--- config.mk ---
export PLATFORM = ihp-sg13g2
export DESIGN_NAME = wb_master_ctrl_flat
export DESIGN_NICKNAME = d
export VERILOG_FILES = /design/src/rtl/wb_pkg.sv /design/src/rtl/wb_master_ctrl_if.sv /design/src/rtl/wb_watchdog.sv /design/src/rtl/wb_master_ctrl.sv /design/src/flat_wrapper.sv
export SDC_FILE = /design/constraint.sdc
export NUM_CORES = 1
export LEC_CHECK = 0
export BUFFER_PORTS_ARGS = -buffer_cell sg13g2_buf_2
export CORE_ASPECT_RATIO = 0.6
export CORE_UTILIZATION = 40
export DETAILED_ROUTE_END_ITERATION = 10
export HOLD_SLACK_MARGIN = 0.1
export PLACE_DENSITY = 0.68
export SYNTH_ARGS = -nofsm -noshare
export SYNTH_HDL_FRONTEND = slang
export SYNTH_SLANG_ARGS = --single-unit
--- constraint.sdc ---
create_clock -name clk_i -period 2.5 [get_ports clk_i]
set_clock_uncertainty 0.1 [all_clocks]
set_input_delay 0.375 -clock clk_i [delete_from_list [all_inputs] [get_ports clk_i]]
set_output_delay 0.375 -clock clk_i [all_outputs]
set_load 0.02 [all_outputs]
--- src/rtl/wb_pkg.sv ---
// Shared types and width defaults for the wb_master_ctrl slice.
package wb_pkg;

    localparam int unsigned DEF_ADDR_WIDTH = 32;
    localparam int unsigned DEF_DATA_WIDTH = 32;

    typedef enum logic [1:0] {
        ST_IDLE,
        ST_REQ,
        ST_WAIT,
        ST_RESP
    } wb_state_e;

    typedef struct packed {
        logic [DEF_DATA_WIDTH-1:0] dat;
        logic                      err;
        logic                      timeout;
    } wb_rsp_t;

endpackage

--- src/rtl/wb_master_ctrl_if.sv ---
// Command, response and Wishbone signal bundle; master = controller side, slave = environment side.
interface wb_master_ctrl_if #(
    parameter int unsigned ADDR_WIDTH = wb_pkg::DEF_ADDR_WIDTH,
    parameter int unsigned DATA_WIDTH = wb_pkg::DEF_DATA_WIDTH,
    parameter int unsigned SEL_WIDTH  = DATA_WIDTH / 8
);

    logic                  cmd_valid_i;
    logic                  cmd_ready_o;
    logic                  cmd_we_i;
    logic [ADDR_WIDTH-1:0] cmd_adr_i;
    logic [DATA_WIDTH-1:0] cmd_dat_i;
    logic [SEL_WIDTH-1:0]  cmd_sel_i;

    logic                  rsp_valid_o;
    logic                  rsp_ready_i;
    logic [DATA_WIDTH-1:0] rsp_dat_o;
    logic                  rsp_err_o;
    logic                  rsp_timeout_o;

    logic                  cyc_o;
    logic                  stb_o;
    logic                  we_o;
    logic [ADDR_WIDTH-1:0] adr_o;
    logic [DATA_WIDTH-1:0] dat_o;
    logic [SEL_WIDTH-1:0]  sel_o;
    logic [DATA_WIDTH-1:0] dat_i;
    logic                  ack_i;
    logic                  err_i;
    logic                  stall_i;

    modport master (
        input  cmd_valid_i, cmd_we_i, cmd_adr_i, cmd_dat_i, cmd_sel_i, rsp_ready_i,
        input  dat_i, ack_i, err_i, stall_i,
        output cmd_ready_o, rsp_valid_o, rsp_dat_o, rsp_err_o, rsp_timeout_o,
        output cyc_o, stb_o, we_o, adr_o, dat_o, sel_o
    );

    modport slave (
        output cmd_valid_i, cmd_we_i, cmd_adr_i, cmd_dat_i, cmd_sel_i, rsp_ready_i,
        output dat_i, ack_i, err_i, stall_i,
        input  cmd_ready_o, rsp_valid_o, rsp_dat_o, rsp_err_o, rsp_timeout_o,
        input  cyc_o, stb_o, we_o, adr_o, dat_o, sel_o
    );

endinterface

--- src/rtl/wb_watchdog.sv ---
// Saturating ack-wait counter; expired flags the last permitted cycle while enabled.
module wb_watchdog #(
    parameter int unsigned TIMEOUT_CYCLES = 16
) (
    input  logic clk_i,
    input  logic rst_i,
    input  logic clear,
    input  logic enable,
    output logic expired
);

    localparam int unsigned CW = $clog2(TIMEOUT_CYCLES) + 1;
    localparam logic [CW-1:0] LAST = CW'(TIMEOUT_CYCLES - 1);

    logic [CW-1:0] count;

    always_ff @(posedge clk_i or negedge rst_i) begin
        if (!rst_i) begin
            count <= '0;
        end else if (clear) begin
            count <= '0;
        end else if (enable && (count != LAST)) begin
            count <= count + CW'(1);
        end
    end

    assign expired = enable && (count == LAST);

endmodule

--- src/rtl/wb_master_ctrl.sv ---
// Single-outstanding Wishbone master: command in, one bus cycle, one response out.
// Optional ack timeout enabled by defining WB_MASTER_TIMEOUT_EN.
module wb_master_ctrl
    import wb_pkg::*;
#(
    parameter int unsigned ADDR_WIDTH     = DEF_ADDR_WIDTH,
    parameter int unsigned DATA_WIDTH     = DEF_DATA_WIDTH,
    parameter int unsigned SEL_WIDTH      = DATA_WIDTH / 8,
    parameter int unsigned TIMEOUT_CYCLES = 16
) (
    input  logic             clk_i,
    input  logic             rst_i,
    wb_master_ctrl_if.master bus
);

    wb_state_e             state;
    logic                  cmd_ready_q;
    logic                  rsp_valid_q;
    logic                  cyc_q;
    logic                  stb_q;
    logic                  we_q;
    logic [ADDR_WIDTH-1:0] adr_q;
    logic [DATA_WIDTH-1:0] dat_q;
    logic [SEL_WIDTH-1:0]  sel_q;
    wb_rsp_t               rsp_q;

    logic accept;
    logic bus_done;
    logic wd_expired;

    assign accept = (state == ST_IDLE) && bus.cmd_valid_i && cmd_ready_q;
    // A stalled strobe has not been taken by the slave, so ack/err only count once it is accepted.
    assign bus_done = (bus.ack_i || bus.err_i) &&
                      ((state == ST_WAIT) || ((state == ST_REQ) && !bus.stall_i));

`ifdef WB_MASTER_TIMEOUT_EN
    logic busy;
    assign busy = (state == ST_REQ) || (state == ST_WAIT);

    wb_watchdog #(
        .TIMEOUT_CYCLES(TIMEOUT_CYCLES)
    ) u_watchdog (
        .clk_i  (clk_i),
        .rst_i  (rst_i),
        .clear  (accept),
        .enable (busy),
        .expired(wd_expired)
    );
`else
    assign wd_expired = 1'b0;
`endif

    always_ff @(posedge clk_i or negedge rst_i) begin
        if (!rst_i) begin
            state       <= ST_IDLE;
            cmd_ready_q <= 1'b0;
            rsp_valid_q <= 1'b0;
            cyc_q       <= 1'b0;
            stb_q       <= 1'b0;
            we_q        <= 1'b0;
            adr_q       <= '0;
            dat_q       <= '0;
            sel_q       <= '0;
            rsp_q       <= '0;
        end else begin
            unique case (state)
                ST_IDLE: begin
                    cmd_ready_q <= 1'b1;
                    if (accept) begin
                        state       <= ST_REQ;
                        cmd_ready_q <= 1'b0;
                        cyc_q       <= 1'b1;
                        stb_q       <= 1'b1;
                        we_q        <= bus.cmd_we_i;
                        adr_q       <= bus.cmd_adr_i;
                        dat_q       <= bus.cmd_dat_i;
                        sel_q       <= bus.cmd_sel_i;
                    end
                end
                ST_REQ, ST_WAIT: begin
                    if (bus_done) begin
                        state         <= ST_RESP;
                        cyc_q         <= 1'b0;
                        stb_q         <= 1'b0;
                        rsp_valid_q   <= 1'b1;
                        rsp_q.err     <= bus.err_i;
                        rsp_q.timeout <= 1'b0;
                        rsp_q.dat     <= (we_q || bus.err_i) ? '0 : bus.dat_i;
                    end else if (wd_expired) begin
                        state         <= ST_RESP;
                        cyc_q         <= 1'b0;
                        stb_q         <= 1'b0;
                        rsp_valid_q   <= 1'b1;
                        rsp_q.err     <= 1'b0;
                        rsp_q.timeout <= 1'b1;
                        rsp_q.dat     <= '0;
                    end else if ((state == ST_REQ) && !bus.stall_i) begin
                        state <= ST_WAIT;
                        stb_q <= 1'b0;
                    end
                end
                ST_RESP: begin
                    if (bus.rsp_ready_i) begin
                        state       <= ST_IDLE;
                        rsp_valid_q <= 1'b0;
                        cmd_ready_q <= 1'b1;
                    end
                end
                default: state <= ST_IDLE;
            endcase
        end
    end

    assign bus.cmd_ready_o   = cmd_ready_q;
    assign bus.rsp_valid_o   = rsp_valid_q;
    assign bus.rsp_dat_o     = rsp_q.dat;
    assign bus.rsp_err_o     = rsp_q.err;
    assign bus.rsp_timeout_o = rsp_q.timeout;
    assign bus.cyc_o         = cyc_q;
    assign bus.stb_o         = stb_q;
    assign bus.we_o          = we_q;
    assign bus.adr_o         = adr_q;
    assign bus.dat_o         = dat_q;
    assign bus.sel_o         = sel_q;

endmodule

--- src/flat_wrapper.sv ---
// flat-port wrapper written by rule: the top's interface ports become plain ports
module wb_master_ctrl_flat import wb_pkg::*;
#(
    parameter int unsigned ADDR_WIDTH     = DEF_ADDR_WIDTH,
    parameter int unsigned DATA_WIDTH     = DEF_DATA_WIDTH,
    parameter int unsigned SEL_WIDTH      = DATA_WIDTH / 8,
    parameter int unsigned TIMEOUT_CYCLES = 16
)
  (clk_i, rst_i, bus_cmd_valid_i, bus_cmd_we_i, bus_cmd_adr_i, bus_cmd_dat_i, bus_cmd_sel_i, bus_rsp_ready_i, bus_dat_i, bus_ack_i, bus_err_i, bus_stall_i, bus_cmd_ready_o, bus_rsp_valid_o, bus_rsp_dat_o, bus_rsp_err_o, bus_rsp_timeout_o, bus_cyc_o, bus_stb_o, bus_we_o, bus_adr_o, bus_dat_o, bus_sel_o);
  wb_master_ctrl_if #(.ADDR_WIDTH(ADDR_WIDTH), .DATA_WIDTH(DATA_WIDTH), .SEL_WIDTH(SEL_WIDTH)) bus_i ();
  input  logic clk_i;
  input  logic rst_i;
  input wire logic [$bits(bus_i.cmd_valid_i)-1:0] bus_cmd_valid_i;
  input wire logic [$bits(bus_i.cmd_we_i)-1:0] bus_cmd_we_i;
  input wire logic [$bits(bus_i.cmd_adr_i)-1:0] bus_cmd_adr_i;
  input wire logic [$bits(bus_i.cmd_dat_i)-1:0] bus_cmd_dat_i;
  input wire logic [$bits(bus_i.cmd_sel_i)-1:0] bus_cmd_sel_i;
  input wire logic [$bits(bus_i.rsp_ready_i)-1:0] bus_rsp_ready_i;
  input wire logic [$bits(bus_i.dat_i)-1:0] bus_dat_i;
  input wire logic [$bits(bus_i.ack_i)-1:0] bus_ack_i;
  input wire logic [$bits(bus_i.err_i)-1:0] bus_err_i;
  input wire logic [$bits(bus_i.stall_i)-1:0] bus_stall_i;
  output wire logic [$bits(bus_i.cmd_ready_o)-1:0] bus_cmd_ready_o;
  output wire logic [$bits(bus_i.rsp_valid_o)-1:0] bus_rsp_valid_o;
  output wire logic [$bits(bus_i.rsp_dat_o)-1:0] bus_rsp_dat_o;
  output wire logic [$bits(bus_i.rsp_err_o)-1:0] bus_rsp_err_o;
  output wire logic [$bits(bus_i.rsp_timeout_o)-1:0] bus_rsp_timeout_o;
  output wire logic [$bits(bus_i.cyc_o)-1:0] bus_cyc_o;
  output wire logic [$bits(bus_i.stb_o)-1:0] bus_stb_o;
  output wire logic [$bits(bus_i.we_o)-1:0] bus_we_o;
  output wire logic [$bits(bus_i.adr_o)-1:0] bus_adr_o;
  output wire logic [$bits(bus_i.dat_o)-1:0] bus_dat_o;
  output wire logic [$bits(bus_i.sel_o)-1:0] bus_sel_o;
  assign bus_i.cmd_valid_i = bus_cmd_valid_i;
  assign bus_i.cmd_we_i = bus_cmd_we_i;
  assign bus_i.cmd_adr_i = bus_cmd_adr_i;
  assign bus_i.cmd_dat_i = bus_cmd_dat_i;
  assign bus_i.cmd_sel_i = bus_cmd_sel_i;
  assign bus_i.rsp_ready_i = bus_rsp_ready_i;
  assign bus_i.dat_i = bus_dat_i;
  assign bus_i.ack_i = bus_ack_i;
  assign bus_i.err_i = bus_err_i;
  assign bus_i.stall_i = bus_stall_i;
  assign bus_cmd_ready_o = bus_i.cmd_ready_o;
  assign bus_rsp_valid_o = bus_i.rsp_valid_o;
  assign bus_rsp_dat_o = bus_i.rsp_dat_o;
  assign bus_rsp_err_o = bus_i.rsp_err_o;
  assign bus_rsp_timeout_o = bus_i.rsp_timeout_o;
  assign bus_cyc_o = bus_i.cyc_o;
  assign bus_stb_o = bus_i.stb_o;
  assign bus_we_o = bus_i.we_o;
  assign bus_adr_o = bus_i.adr_o;
  assign bus_dat_o = bus_i.dat_o;
  assign bus_sel_o = bus_i.sel_o;
  wb_master_ctrl #(.ADDR_WIDTH(ADDR_WIDTH), .DATA_WIDTH(DATA_WIDTH), .SEL_WIDTH(SEL_WIDTH), .TIMEOUT_CYCLES(TIMEOUT_CYCLES)) u_core (.clk_i(clk_i), .rst_i(rst_i), .bus(bus_i));
endmodule
--- ihp-sg13g2_excerpts/config.mk ---
# Excerpt of ihp-sg13g2/config.mk
# The design's config.mk overrides what is set with ?=.
export DONT_USE_CELLS += \
sg13g2_lgcp_1 \
sg13g2_sighold \
sg13g2_slgcp_1 \
sg13g2_dfrbp_2
export MIN_ROUTING_LAYER    ?= Metal2
export MAX_ROUTING_LAYER    ?= Metal5
--- ihp-sg13g2_excerpts/tech.lef ---
# Excerpt of ihp-sg13g2/lef/sg13g2_tech.lef
LAYER Metal1
  TYPE ROUTING ;
  DIRECTION HORIZONTAL ;
  PITCH 0.42 ;
  WIDTH 0.16 ;
END Metal1
LAYER Metal2
  TYPE ROUTING ;
  DIRECTION VERTICAL ;
  PITCH 0.48 ;
  WIDTH 0.20 ;
END Metal2
LAYER Metal3
  TYPE ROUTING ;
  DIRECTION HORIZONTAL ;
  PITCH 0.42 ;
  WIDTH 0.20 ;
END Metal3
LAYER Metal4
  TYPE ROUTING ;
  DIRECTION VERTICAL ;
  PITCH 0.48 ;
  WIDTH 0.20 ;
END Metal4
LAYER Metal5
  TYPE ROUTING ;
  DIRECTION HORIZONTAL ;
  PITCH 0.42 ;
  WIDTH 0.20 ;
END Metal5
# Excerpt of ihp-sg13g2/lef/sg13g2_stdcell.lef
SITE CoreSite
  CLASS CORE ;
  SIZE 0.48 BY 3.78 ;
END CoreSite
--- ihp-sg13g2_excerpts/setRC.tcl ---
# Excerpt of ihp-sg13g2/setRC.tcl
# Resistance in kohm and capacitance in pF, per um of wire. Final timing uses extracted values instead.
set_layer_rc -layer Metal2 -resistance 2.53519E-03 -capacitance 1.69121E-04
set_layer_rc -layer Metal3 -resistance 1.54329E-03 -capacitance 1.82832E-04
set_layer_rc -layer Metal4 -resistance 6.31424E-04 -capacitance 1.66454E-04
set_layer_rc -layer Metal5 -resistance 6.84051E-04 -capacitance 8.57431E-05
set_wire_rc -signal -resistance 2.07259E-03 -capacitance 1.73072E-04
set_wire_rc -clock -resistance 2.48603E-03 -capacitance 1.44812E-04
--- ihp-sg13g2_excerpts/cells.lib ---
/* An excerpt, not the whole library; the values are those that the flow read. It holds, for a
   selection of cell families, the type with the most instances after synthesis (run 1). It also
   covers part of the worst setup path after layout (run 1). Some of that path's arcs have their
   delay table, in full. The other tables are samples, cut to their first index points. Other cells,
   attributes and tables are omitted. */
/* ihp-sg13g2/lib/sg13g2_stdcell_typ_1p20V_25C.lib */
library (sg13g2_stdcell_typ_1p20V_25C) {
  delay_model : table_lookup;
  capacitive_load_unit (1,pf);
  leakage_power_unit : "1pW";
  time_unit : "1ns";
  voltage_unit : "1V";
  input_threshold_pct_fall : 50;
  input_threshold_pct_rise : 50;
  nom_temperature : 25;
  nom_voltage : 1.2;
  output_threshold_pct_fall : 50;
  output_threshold_pct_rise : 50;
  slew_lower_threshold_pct_fall : 20;
  slew_lower_threshold_pct_rise : 20;
  slew_upper_threshold_pct_fall : 80;
  slew_upper_threshold_pct_rise : 80;
  operating_conditions (sg13g2_stdcell_typ_1p20V_25C) {
    process : 1;
    temperature : 25;
    voltage : 1.2;
  }
  lu_table_template (TIMING_DELAY_7x7ds1) {
    variable_1 : input_net_transition;
    variable_2 : total_output_net_capacitance;
  }
  power_lut_template (passive_POWER_7x1ds1) {
    variable_1 : input_transition_time;
  }
  cell (sg13g2_and2_1) {
    area : 9.072;
    cell_leakage_power : 137.61;
    pin (X) {
      direction : "output";
      function : "(A*B)";
    }
    pin (A) {
      direction : "input";
      capacitance : 0.00254256;
    }
    pin (B) {
      direction : "input";
      capacitance : 0.00253612;
    }
  }
  cell (sg13g2_and3_1) {
    area : 12.7008;
    pin (X) {
      direction : "output";
      function : "(A*B*C)";
      timing () {
        related_pin : "C";
        timing_sense : positive_unate;
        timing_type : combinational;
        cell_rise (TIMING_DELAY_7x7ds1) {
          index_1 ("0.0186, 0.0966, 0.174, 0.3294, 0.6408, 1.263, 2.5074");
          index_2 ("0.001, 0.0234, 0.039, 0.0648, 0.108, 0.18, 0.3");
          values ( \
            "0.102966, 0.178324, 0.22243, 0.294124, 0.413739, 0.612853, 0.944214", \
            "0.132, 0.208011, 0.252019, 0.323793, 0.443281, 0.642261, 0.973695", \
            "0.152779, 0.230248, 0.274508, 0.346346, 0.466001, 0.665074, 0.997022", \
            "0.18448, 0.264937, 0.309197, 0.381143, 0.500783, 0.699853, 1.03113", \
            "0.230182, 0.31692, 0.361601, 0.433694, 0.553215, 0.752401, 1.08406", \
            "0.288852, 0.39, 0.4359, 0.508476, 0.62829, 0.827051, 1.15799", \
            "0.366046, 0.489932, 0.541633, 0.617824, 0.73948, 0.938305, 1.27002" \
          );
        }
      }
    }
    pin (A) {
      direction : "input";
      capacitance : 0.00253572;
    }
    pin (B) {
      direction : "input";
      capacitance : 0.00251441;
    }
    pin (C) {
      direction : "input";
      capacitance : 0.00252248;
    }
  }
  cell (sg13g2_buf_16) {
    area : 45.36;
    cell_leakage_power : 1385.39;
    pin (X) {
      direction : "output";
      function : "A";
    }
    pin (A) {
      direction : "input";
      capacitance : 0.0170499;
    }
  }
  cell (sg13g2_dfrbpq_1) {
    area : 48.9888;
    cell_leakage_power : 510.516;
    pin (Q) {
      direction : "output";
      function : "IQ";
      timing () {
        related_pin : "CLK";
        timing_sense : non_unate;
        timing_type : rising_edge;
        cell_rise (TIMING_DELAY_7x7ds1) {
          index_1 ("0.0186, 0.0966, 0.174, 0.3294, 0.6408, 1.263, 2.5074");
          index_2 ("0.001, 0.0234, 0.039, 0.0648, 0.108, 0.18, 0.3");
          values ( \
            "0.156312, 0.221556, 0.264872, 0.336742, 0.456284, 0.655461, 0.98727", \
            "0.193883, 0.259702, 0.303134, 0.374646, 0.494267, 0.693571, 1.02603", \
            "0.219552, 0.28525, 0.328671, 0.400172, 0.519756, 0.718981, 1.05283", \
            "0.258003, 0.323679, 0.367198, 0.438686, 0.558207, 0.75734, 1.0894", \
            "0.313349, 0.378983, 0.422406, 0.494019, 0.613563, 0.812697, 1.14462", \
            "0.389671, 0.455303, 0.498808, 0.570266, 0.689911, 0.889149, 1.22102", \
            "0.492522, 0.55849, 0.601935, 0.673454, 0.793027, 0.992345, 1.32417" \
          );
        }
      }
    }
    pin (CLK) {
      direction : "input";
      capacitance : 0.00276968;
      internal_power () {
        rise_power (passive_POWER_7x1ds1) {
          index_1 ("0.0186, 0.0966, 0.174");
          values ( \
            "0.0110468, 0.0106605, 0.0106869" \
          );
        }
      }
    }
    pin (D) {
      direction : "input";
      capacitance : 0.00141962;
    }
    pin (RESET_B) {
      direction : "input";
      capacitance : 0.00508666;
    }
    ff (IQ,IQN) {
      clear : "RESET_B'";
      clocked_on : "CLK";
      next_state : "D";
    }
  }
  cell (sg13g2_mux2_1) {
    area : 18.144;
    cell_leakage_power : 246.339;
    pin (X) {
      direction : "output";
      function : "(!S*A0)+(S*A1)";
    }
    pin (A0) {
      direction : "input";
      capacitance : 0.00278055;
    }
    pin (A1) {
      direction : "input";
      capacitance : 0.00288461;
    }
    pin (S) {
      direction : "input";
      capacitance : 0.00505031;
    }
  }
  cell (sg13g2_o21ai_1) {
    area : 9.072;
    cell_leakage_power : 126.64;
    pin (Y) {
      direction : "output";
      function : "!((A1+A2)*B1)";
    }
    pin (A1) {
      direction : "input";
      capacitance : 0.00337155;
    }
    pin (A2) {
      direction : "input";
      capacitance : 0.0033406;
    }
    pin (B1) {
      direction : "input";
      capacitance : 0.00320963;
    }
  }
  cell (sg13g2_or2_1) {
    area : 9.072;
    pin (X) {
      direction : "output";
      function : "(A+B)";
      timing () {
        related_pin : "B";
        timing_sense : positive_unate;
        timing_type : combinational;
        cell_rise (TIMING_DELAY_7x7ds1) {
          index_1 ("0.0186, 0.0966, 0.174, 0.3294, 0.6408, 1.263, 2.5074");
          index_2 ("0.001, 0.0234, 0.039, 0.0648, 0.108, 0.18, 0.3");
          values ( \
            "0.0521907, 0.117816, 0.161141, 0.232647, 0.352077, 0.551049, 0.882594", \
            "0.0863646, 0.152687, 0.196159, 0.267878, 0.387377, 0.586647, 0.917926", \
            "0.107793, 0.174958, 0.218268, 0.289655, 0.40913, 0.608383, 0.940146", \
            "0.137422, 0.208057, 0.251153, 0.322367, 0.44155, 0.640166, 0.97187", \
            "0.17784, 0.256269, 0.299015, 0.369789, 0.488455, 0.687615, 1.01918", \
            "0.228646, 0.320902, 0.363674, 0.434384, 0.553135, 0.751489, 1.08225", \
            "0.29044, 0.405485, 0.452266, 0.524548, 0.644337, 0.84397, 1.17449" \
          );
        }
      }
    }
    pin (A) {
      direction : "input";
      capacitance : 0.00246875;
    }
    pin (B) {
      direction : "input";
      capacitance : 0.00229712;
    }
  }
}
# [Use of the excerpt's cells after synthesis (run 1)]
[synth_cell_usage] lib_cell="dfrbpq_1" count=108 area_um2=5290.8
[synth_cell_usage] lib_cell="mux2_1" count=101 area_um2=1832.5
[synth_cell_usage] lib_cell="and2_1" count=33 area_um2=299.4
[synth_cell_usage] lib_cell="buf_16" count=8 area_um2=362.9
[synth_cell_usage] lib_cell="o21ai_1" count=5 area_um2=45.4
[synth_cell_usage] lib_cell="or2_1" count=3 area_um2=27.2
[synth_cell_usage] lib_cell="and3_1" count=1 area_um2=12.7
[synth_cell_usage] lib_cell="types not in the excerpt (15)" count=31 area_um2=361.1
[synth_cell_usage] lib_cell="all cells" count=290 area_um2=8231.9

# [Worst setup path after layout (run 1), arc by arc]
# Extracted parasitics: loads include the wires, and delays are computed at the effective capacitance, not at the whole load.
[layout_path_start] kind="reg-to-reg" launch_clock_arrival_ns=0.2969
[layout_arcs] lib_cell="dfrbpq_1" pins="CLK -> Q" edges="rise -> rise" wire_delay_in_ns=0.0000 input_slew_ns=0.0297 fanout=8 load_pF=0.0349 cell_delay_ns=0.2585 out_arrival_ns=0.5554
[layout_arcs] lib_cell="or2_1" pins="B -> X" edges="rise -> rise" wire_delay_in_ns=0.0003 input_slew_ns=0.1468 fanout=3 load_pF=0.0130 cell_delay_ns=0.1359 out_arrival_ns=0.6916
[layout_arcs] lib_cell="and3_1" pins="C -> X" edges="rise -> rise" wire_delay_in_ns=0.0001 input_slew_ns=0.0632 fanout=6 load_pF=0.0356 cell_delay_ns=0.2295 out_arrival_ns=0.9212
[layout_arcs] lib_cell="buf_1" pins="A -> X" edges="rise -> rise" wire_delay_in_ns=0.0006 input_slew_ns=0.1543 fanout=8 load_pF=0.0433 cell_delay_ns=0.2203 out_arrival_ns=1.1421
[layout_arcs] lib_cell="buf_1" pins="A -> X" edges="rise -> rise" wire_delay_in_ns=0.0010 input_slew_ns=0.1817 fanout=8 load_pF=0.0527 cell_delay_ns=0.2536 out_arrival_ns=1.3967
[layout_arcs] lib_cell="mux2_1" pins="S -> X" edges="rise -> fall" wire_delay_in_ns=0.0007 input_slew_ns=0.2193 fanout=1 load_pF=0.0068 cell_delay_ns=0.2193 out_arrival_ns=1.6167
[layout_capture] t_arrival_ns=1.6168 t_required_ns=2.5783 slack_ns=0.9615

==> impl_results.md, run 1 <==
- CP Launch Type: register
- Slew margin rel.: 88.0%
- Fin. Hold Viols: 0
- Clock sinks: between 100 and 150
- Post-synth cell types: 22
- Global route overflow: 0
- Hold-fix buffers, CTS: 0
- Most area-hungry cell type in the Yosys netlist: dfrbpq_1
- Max-fanout violation count: 1
- Critical path fanouts, max: 8
- NumNets Final: 653
- Ports: around 220
- Die area: 32200 um2
- CP endpoint kind: register
- Routed via count: around 3000
- RSZ-0062 raised after global routing: no
- Drt via density: 5.52
- Sequential cell area fraction in the yosys report: 64.3%
- FMAX: about 650 MHz
- Vias in the first global route: 3541
- Area Overhead vs Synth: 30.4%
- Mapped Area: 8230 um2
- Initial antenna violation count: 0
- Total CTS buffers: 17
- Postcts setup bufs: 0
- Die X-Extent: 220 um
- DP Wirelength: 14.2 mm
- All-Layer GR Usage: 7.02%
- PortBufs: 213
- Post-Syn Instances: 290
- Core area: slightly above 20000 um2
- Yosys reg bits: 108
- Worst-path clk slew: 0.03 ns
- Crit path DAT: 1.62 ns
- Final core utilization: between 50% and 60%
- Tmin final: 1.54 ns
- Share of layout cells above drive strength 1: 43.1%
- Ranking of synthesized cells by area: dfrbpq_1 64%, mux2_1 22%, buf_16 4.4%
- Crit path required time: around 2.6 ns
- TritonCTS clock tree: built
- # fillers: between 1000 and 1500
- Crit share post-route: a little over 60%
- Type of the worst min-delay path: in -> reg
- Area of the multi-input gates: ~2400 um2
- Routed length per instance: 31.1 um
- Post-synth top area share: 64.3%
- Antenna cells: 0
- Max Cap Viol: 0
- Final setup fails: 0
- Power Dens Cells: 666 nW/um2
- WS Path Type: reg -> reg
- Ys Warns: 1
- Top FF cell, synth: dfrbpq_1
- Die height: 146 um
- Post-cts gate resize count: 0
- Setup TNS Final: 0 ns
- DRT Wirelength: 17.0 mm
- DR iter-0 viols: 91
- First-pass GRT wire length: 25.4 mm
- Mapped Nets: ~400
- H-tree levels: 4
- Static leakage: 686 nW
- Reg area: 5290 um2
- Well tap count: 0
- Worst Tran Pin Value: 0.302 ns
- Slew Viols, Final: 0
- Post-Synthesis Mean Instance Area: 28.4 um2
- Routed Antenna Nets: 0
- Row Count: 29
- Max Buffers Root-to-Sink: 2
- Pin count of the biggest net entering global routing: 17
- Starting density of the core: 40.6%
- Status: complete, but fails checks
- Clock Latency Late Sink: 0.30 ns
- Failing checks: max-fanout violations
- Root buf cell: buf_8
- Worst VDD drop: 5.84 mV
- DRC viols: 0
- Placed Area: 9960 um2
- GP Congestion: 0.567
- First-pass DRT Iterations: 4
- Finished Cell Area: around 11000 um2
## logic make-up after synthesis
| kind of cell | synth area share, % |
|---|---|
| AO/OA/AOI/OAI | 1.52 |
| other | 0.0882 |
| AND/OR/NAND/NOR | 5.09 |
| multiplexers | 22.7 |
| buffers and inverters | 6.28 |
| flip-flops | 64.3 |
## routing by layer
| metal | up-vias | global-route usage (%) | wire (um) |
|---|---|---|---|
| Metal4 | 0 | 0 | 90 |
| Metal2 | 1400 | 16.2 | 8910 |
| Metal3 | 16 | 12.2 | 8040 |
| Metal5 | - | 0 | 0 |
| Metal1 | 1602 | - | - |
## metrics by stage
step | hold WS (ns) | cells | power, mW | setup slack (ns)
after floorplan | 0.225 | 290 | 5.02 | 1.35
after global placement | 0.192 | 526 | 5.73 | 0.884
after detailed placement | 0.192 | 526 | 5.76 | 0.812
after CTS | 0.151 | 547 | 7.22 | 0.952
after global routing | 0.128 | 547 | 7.46 | 0.836
final | 0.167 | 547 | 7.15 | 0.961
## state kept, by name (all words and copies together), names as in the netlist
signal,count
u_core.bus.adr_o,32
u_core.bus.cmd_ready_o,1
u_core.bus.cyc_o,1
u_core.bus.dat_o,32
u_core.bus.rsp_dat_o,32
u_core.bus.rsp_err_o,1
u_core.bus.rsp_valid_o,1
u_core.bus.sel_o,4
u_core.bus.stb_o,1
u_core.bus.we_o,1
u_core.state,2
## layout by cell type, fill, tap and decap left out, types with 2 or more instances in the layout
cell type and instances:
buf_1 37, o21ai_1 5, and2_1 33, dfrbpq_1 108, buf_16 16, inv_1 7
nor2_1 2, or2_1 3, nor2b_1 2, nand2_1 2, buf_2 216, a21oi_1 3
mux2_2 2, a21o_1 3, mux2_1 101
## area by class of cell
cell class | count | share of cell area [%]
clock inverter | 4 | 0.203
sequential | 108 | 49.3
clock buffer | 17 | 6.98
inverter | 3 | 0.152
tie | 1 | 0.0676
timing repair buffer | 253 | 20.8
multi-input combinational | 161 | 22.5
## synth_stat cells, types with 3 or more instances
master      n
buf_8       4
inv_1       3
or2_1       3
a21o_1      3
buf_1       4
and2_1     33
o21ai_1     5
mux2_1    101
buf_16      8
dfrbpq_1  108
a21oi_1     3
## critical path: stages, from the launching register on
cell	delay (ns)
dfrbpq_1	0.26
or2_1	0.14
and3_1	0.23
buf_1	0.22
buf_1	0.25
mux2_1	0.22
## power by group
part	total, mW	switching, mW	internal (mW)
clock	1.44	0.477	0.962
combinational	2.02	0.983	1.04
sequential	3.69	0.273	3.42
## path summary, 6_finish.rpt
kind | slack (ns) | depth (start not counted) | to | from
max in group asynchronous | 1.42 | 4 | u_core.bus.dat_o[1] | rst_i
worst max-delay path | 0.96 | 5 | u_core.bus.rsp_dat_o[5] | u_core.state[1]
worst min register to register | 0.20 | 2 | u_core.bus.cyc_o | u_core.bus.cyc_o
worst min-delay path | 0.17 | 2 | u_core.bus.adr_o[22] | bus_cmd_adr_i[22]
min in group asynchronous | 0.22 | 1 | u_core.bus.dat_o[15] | rst_i
worst max register to register | 0.96 | 5 | u_core.bus.rsp_dat_o[5] | u_core.state[1]
(Power assumes the default switching activity.)
==> run 2, diff against run 1 <==
--- a/config.mk
+++ b/config.mk
@@ -10,7 +10,7 @@
 export CORE_UTILIZATION = 40
 export DETAILED_ROUTE_END_ITERATION = 10
 export HOLD_SLACK_MARGIN = 0.1
-export PLACE_DENSITY = 0.68
+export PLACE_DENSITY = 0.71
 export SYNTH_ARGS = -nofsm -noshare
 export SYNTH_HDL_FRONTEND = slang
 export SYNTH_SLANG_ARGS = --single-unit
==> constraint.sdc (replaced) <==
create_clock -name clk_i -period 1.36 [get_ports clk_i]
set_clock_uncertainty 0.1 [all_clocks]
set_input_delay 0.204 -clock clk_i [delete_from_list [all_inputs] [get_ports clk_i]]
set_output_delay 0.204 -clock clk_i [all_outputs]
set_load 0.02 [all_outputs]
==> impl_results.md, run 2 (synthesis gave the netlist of run 1 again) <==
- Status: complete, but fails checks
- Failing checks: max-fanout violations
- Switching share of total power: 24.7%
- Fin. Hold Viols: 0
- Metal2 Wirelength: between 10 and 15 mm
- Final hold slack: about 0.12 ns
- Hold path startpoint: bus_rsp_ready_i
- GP Congestion: slightly below 0.6
- Die X-Extent: 220 um
- Power Dens Cells: 1070 nW/um2
- Reg power frac: roughly half
- Critical-path cell list: dlygate4sd3_1 > buf_2 > nor2_1 > o21ai_1 > a221oi_1 > dlygate4sd3_1
- Net switching power: 3.34 mW
- Cell family with most CP delay: buffers and inverters
- Clk network pwr share: between 10% and 20%
- Worst reg2reg path startpoint: u_core.state[1]
- Clock Latency Late Sink: 0.29 ns
- Crit path required time: between 1 and 1.5 ns
- Crit share post-route: 95.1%
- FMAX: about 770 MHz
- Internal Power: between 10 and 15 mW
- Tmin final: 1.29 ns
- Worst Slack Setup Final: roughly 0.067 ns
- Root buf cell: buf_8
- Routed via count: 3540
- RSZ-0062 raised after global routing: no
- Row Count: 29
- Core area: roughly 20000 um2
- Clock sinks: 108
- Max-fanout violation count: 1
- Hold-fix buffers, CTS: roughly 110
- Commonest cells after routing, fill and taps aside: 231 x buf_2, 108 x dfrbpq_1, 106 x dlygate4sd3_1
- Vias in the first global route: 4050
- DRT Wirelength: 20.4 mm
- Final std cells w/o fill: about 660
- DRC viols: 0
- Critical path fanouts, max: 3
- DR iter-0 viols: roughly 200
- Share of layout cells above drive strength 1: 39.3%
- CP Launch Type: input pin
- Critical-path top delay cell: dlygate4sd3_1
- Drt via density: ~5.4
- Pin count of the biggest net entering global routing: 17
- Total Power: 13.5 mW
- Placed Cells: 529
- Area Overhead vs Synth: 53.1%
- First-pass GRT wire length: a little over 30 mm
- Antenna cells: 0
- Type of the worst min-delay path: in -> reg
- Worst Tran Pin Value: 0.291 ns
- Setup TNS Final: 0 ns
- Detail Route Metal4 WL: 254 um
- Slew margin rel.: 88.4%
- Routed length per instance: 31.0 um
- TritonCTS clock tree: built
- Worst-path clk slew: 0.03 ns
- Well tap count: 0
- Most Frequent Cell on Critical Path: dlygate4sd3_1
- All-Layer GR Usage: 8.51%
- Worst VDD drop: between 10 and 15 mV
- PortBufs: 213
- Crit path DAT: 1.37 ns
- Final setup fails: 0
- Die height: 146 um
- Ports: approximately 220
- Slew Viols, Final: 0
- Global route overflow: 0
- Static leakage: 613 nW
- WS Path Type: in -> reg
- Routed Antenna Nets: 0
- Postcts setup bufs: 0
- First-pass DRT Iterations: 4
- Slowest Stage Delay on Critical Path: 0.40 ns
- Comb power frac: 29.9%
- WP buf/inv: 3
- Metal3 wire length: ~9.5 mm
- Total CTS buffers: 17
- Die area: 32200 um2
- DP Wirelength: 15.0 mm
- Max Buffers Root-to-Sink: 2
- Max Cap Viol: 0
- Dpl ws: 0.0939 ns
- CP endpoint kind: register
- NumNets Final: 762
- Commonest non-fill, non-tap cell in the layout: buf_2
- Starting density of the core: 40.6%
- Initial antenna violation count: 0
- H-tree levels: 4
- Crit path from: bus_ack_i
- Post-cts gate resize count: 0
==> run 2: cell count changes in the layout (fill, tap and decap cells not counted), sizes merged <==
| cell | delta |
|---|---|
| buf | +3 |
| dlygate4sd3 | +106 |
==> run 2: path summary, 6_finish.rpt <==
kind / cells after the start / slack [ns] / to
max: 6 / 0.07 / u_core.bus.stb_o
min: 4 / 0.12 / u_core.state[1]
max reg2reg: 5 / 0.09 / u_core.bus.adr_o[12]
min reg2reg: 2 / 0.20 / u_core.bus.cyc_o
max in group asynchronous: 4 / 0.34 / u_core.state[1]
min in group asynchronous: 2 / 0.43 / u_core.bus.adr_o[28]
==> run 2: power by group through the flow <==
stage / logic [mW] / clock network [mW] / registers [mW]
finish: 4.05 / 2.66 / 6.83
global placement: 3.79 / 0 / 6.84
detailed placement: 3.88 / 0 / 6.84
floorplan: 1.73 / 0 / 7.51
CTS: 4.06 / 2.70 / 6.83
global route: 4.31 / 2.81 / 6.97
==> run 2: per-stage QoR <==
step	util (%)	instance area (um2)
global route	62.2	12600
global placement	49.9	10100
floorplan	-	8230
CTS	62.2	12600
detailed placement	49.9	10100
finish	62.2	12600
==> run 2: layer usage <==
metal / vias up / global-route usage, % / share of wire [%]
Metal1: 1817 / - / -
Metal2: 1687 / 20.5 / 52
Metal3: 36 / 14.1 / 47
Metal4: 0 / 0.0823 / 1.2
Metal5: - / 0 / 0
==> run 2: area by class of cell <==
class,instances,area (um2)
clock buffers,17,749
inverters,3,16.3
flip-flops and latches,108,5290
multi-input cells,161,2420
tie cells,1,7.26
fillers,929,7650
repair buffers,362,4100
clock inverters,4,21.8
==> run 2: worst reg2reg max path: stages (launching register included) <==
cell and delay (ns):
dfrbpq_1 0.26, or2_1 0.13, or2_2 0.14, buf_4 0.14
buf_1 0.19, mux2_1 0.20
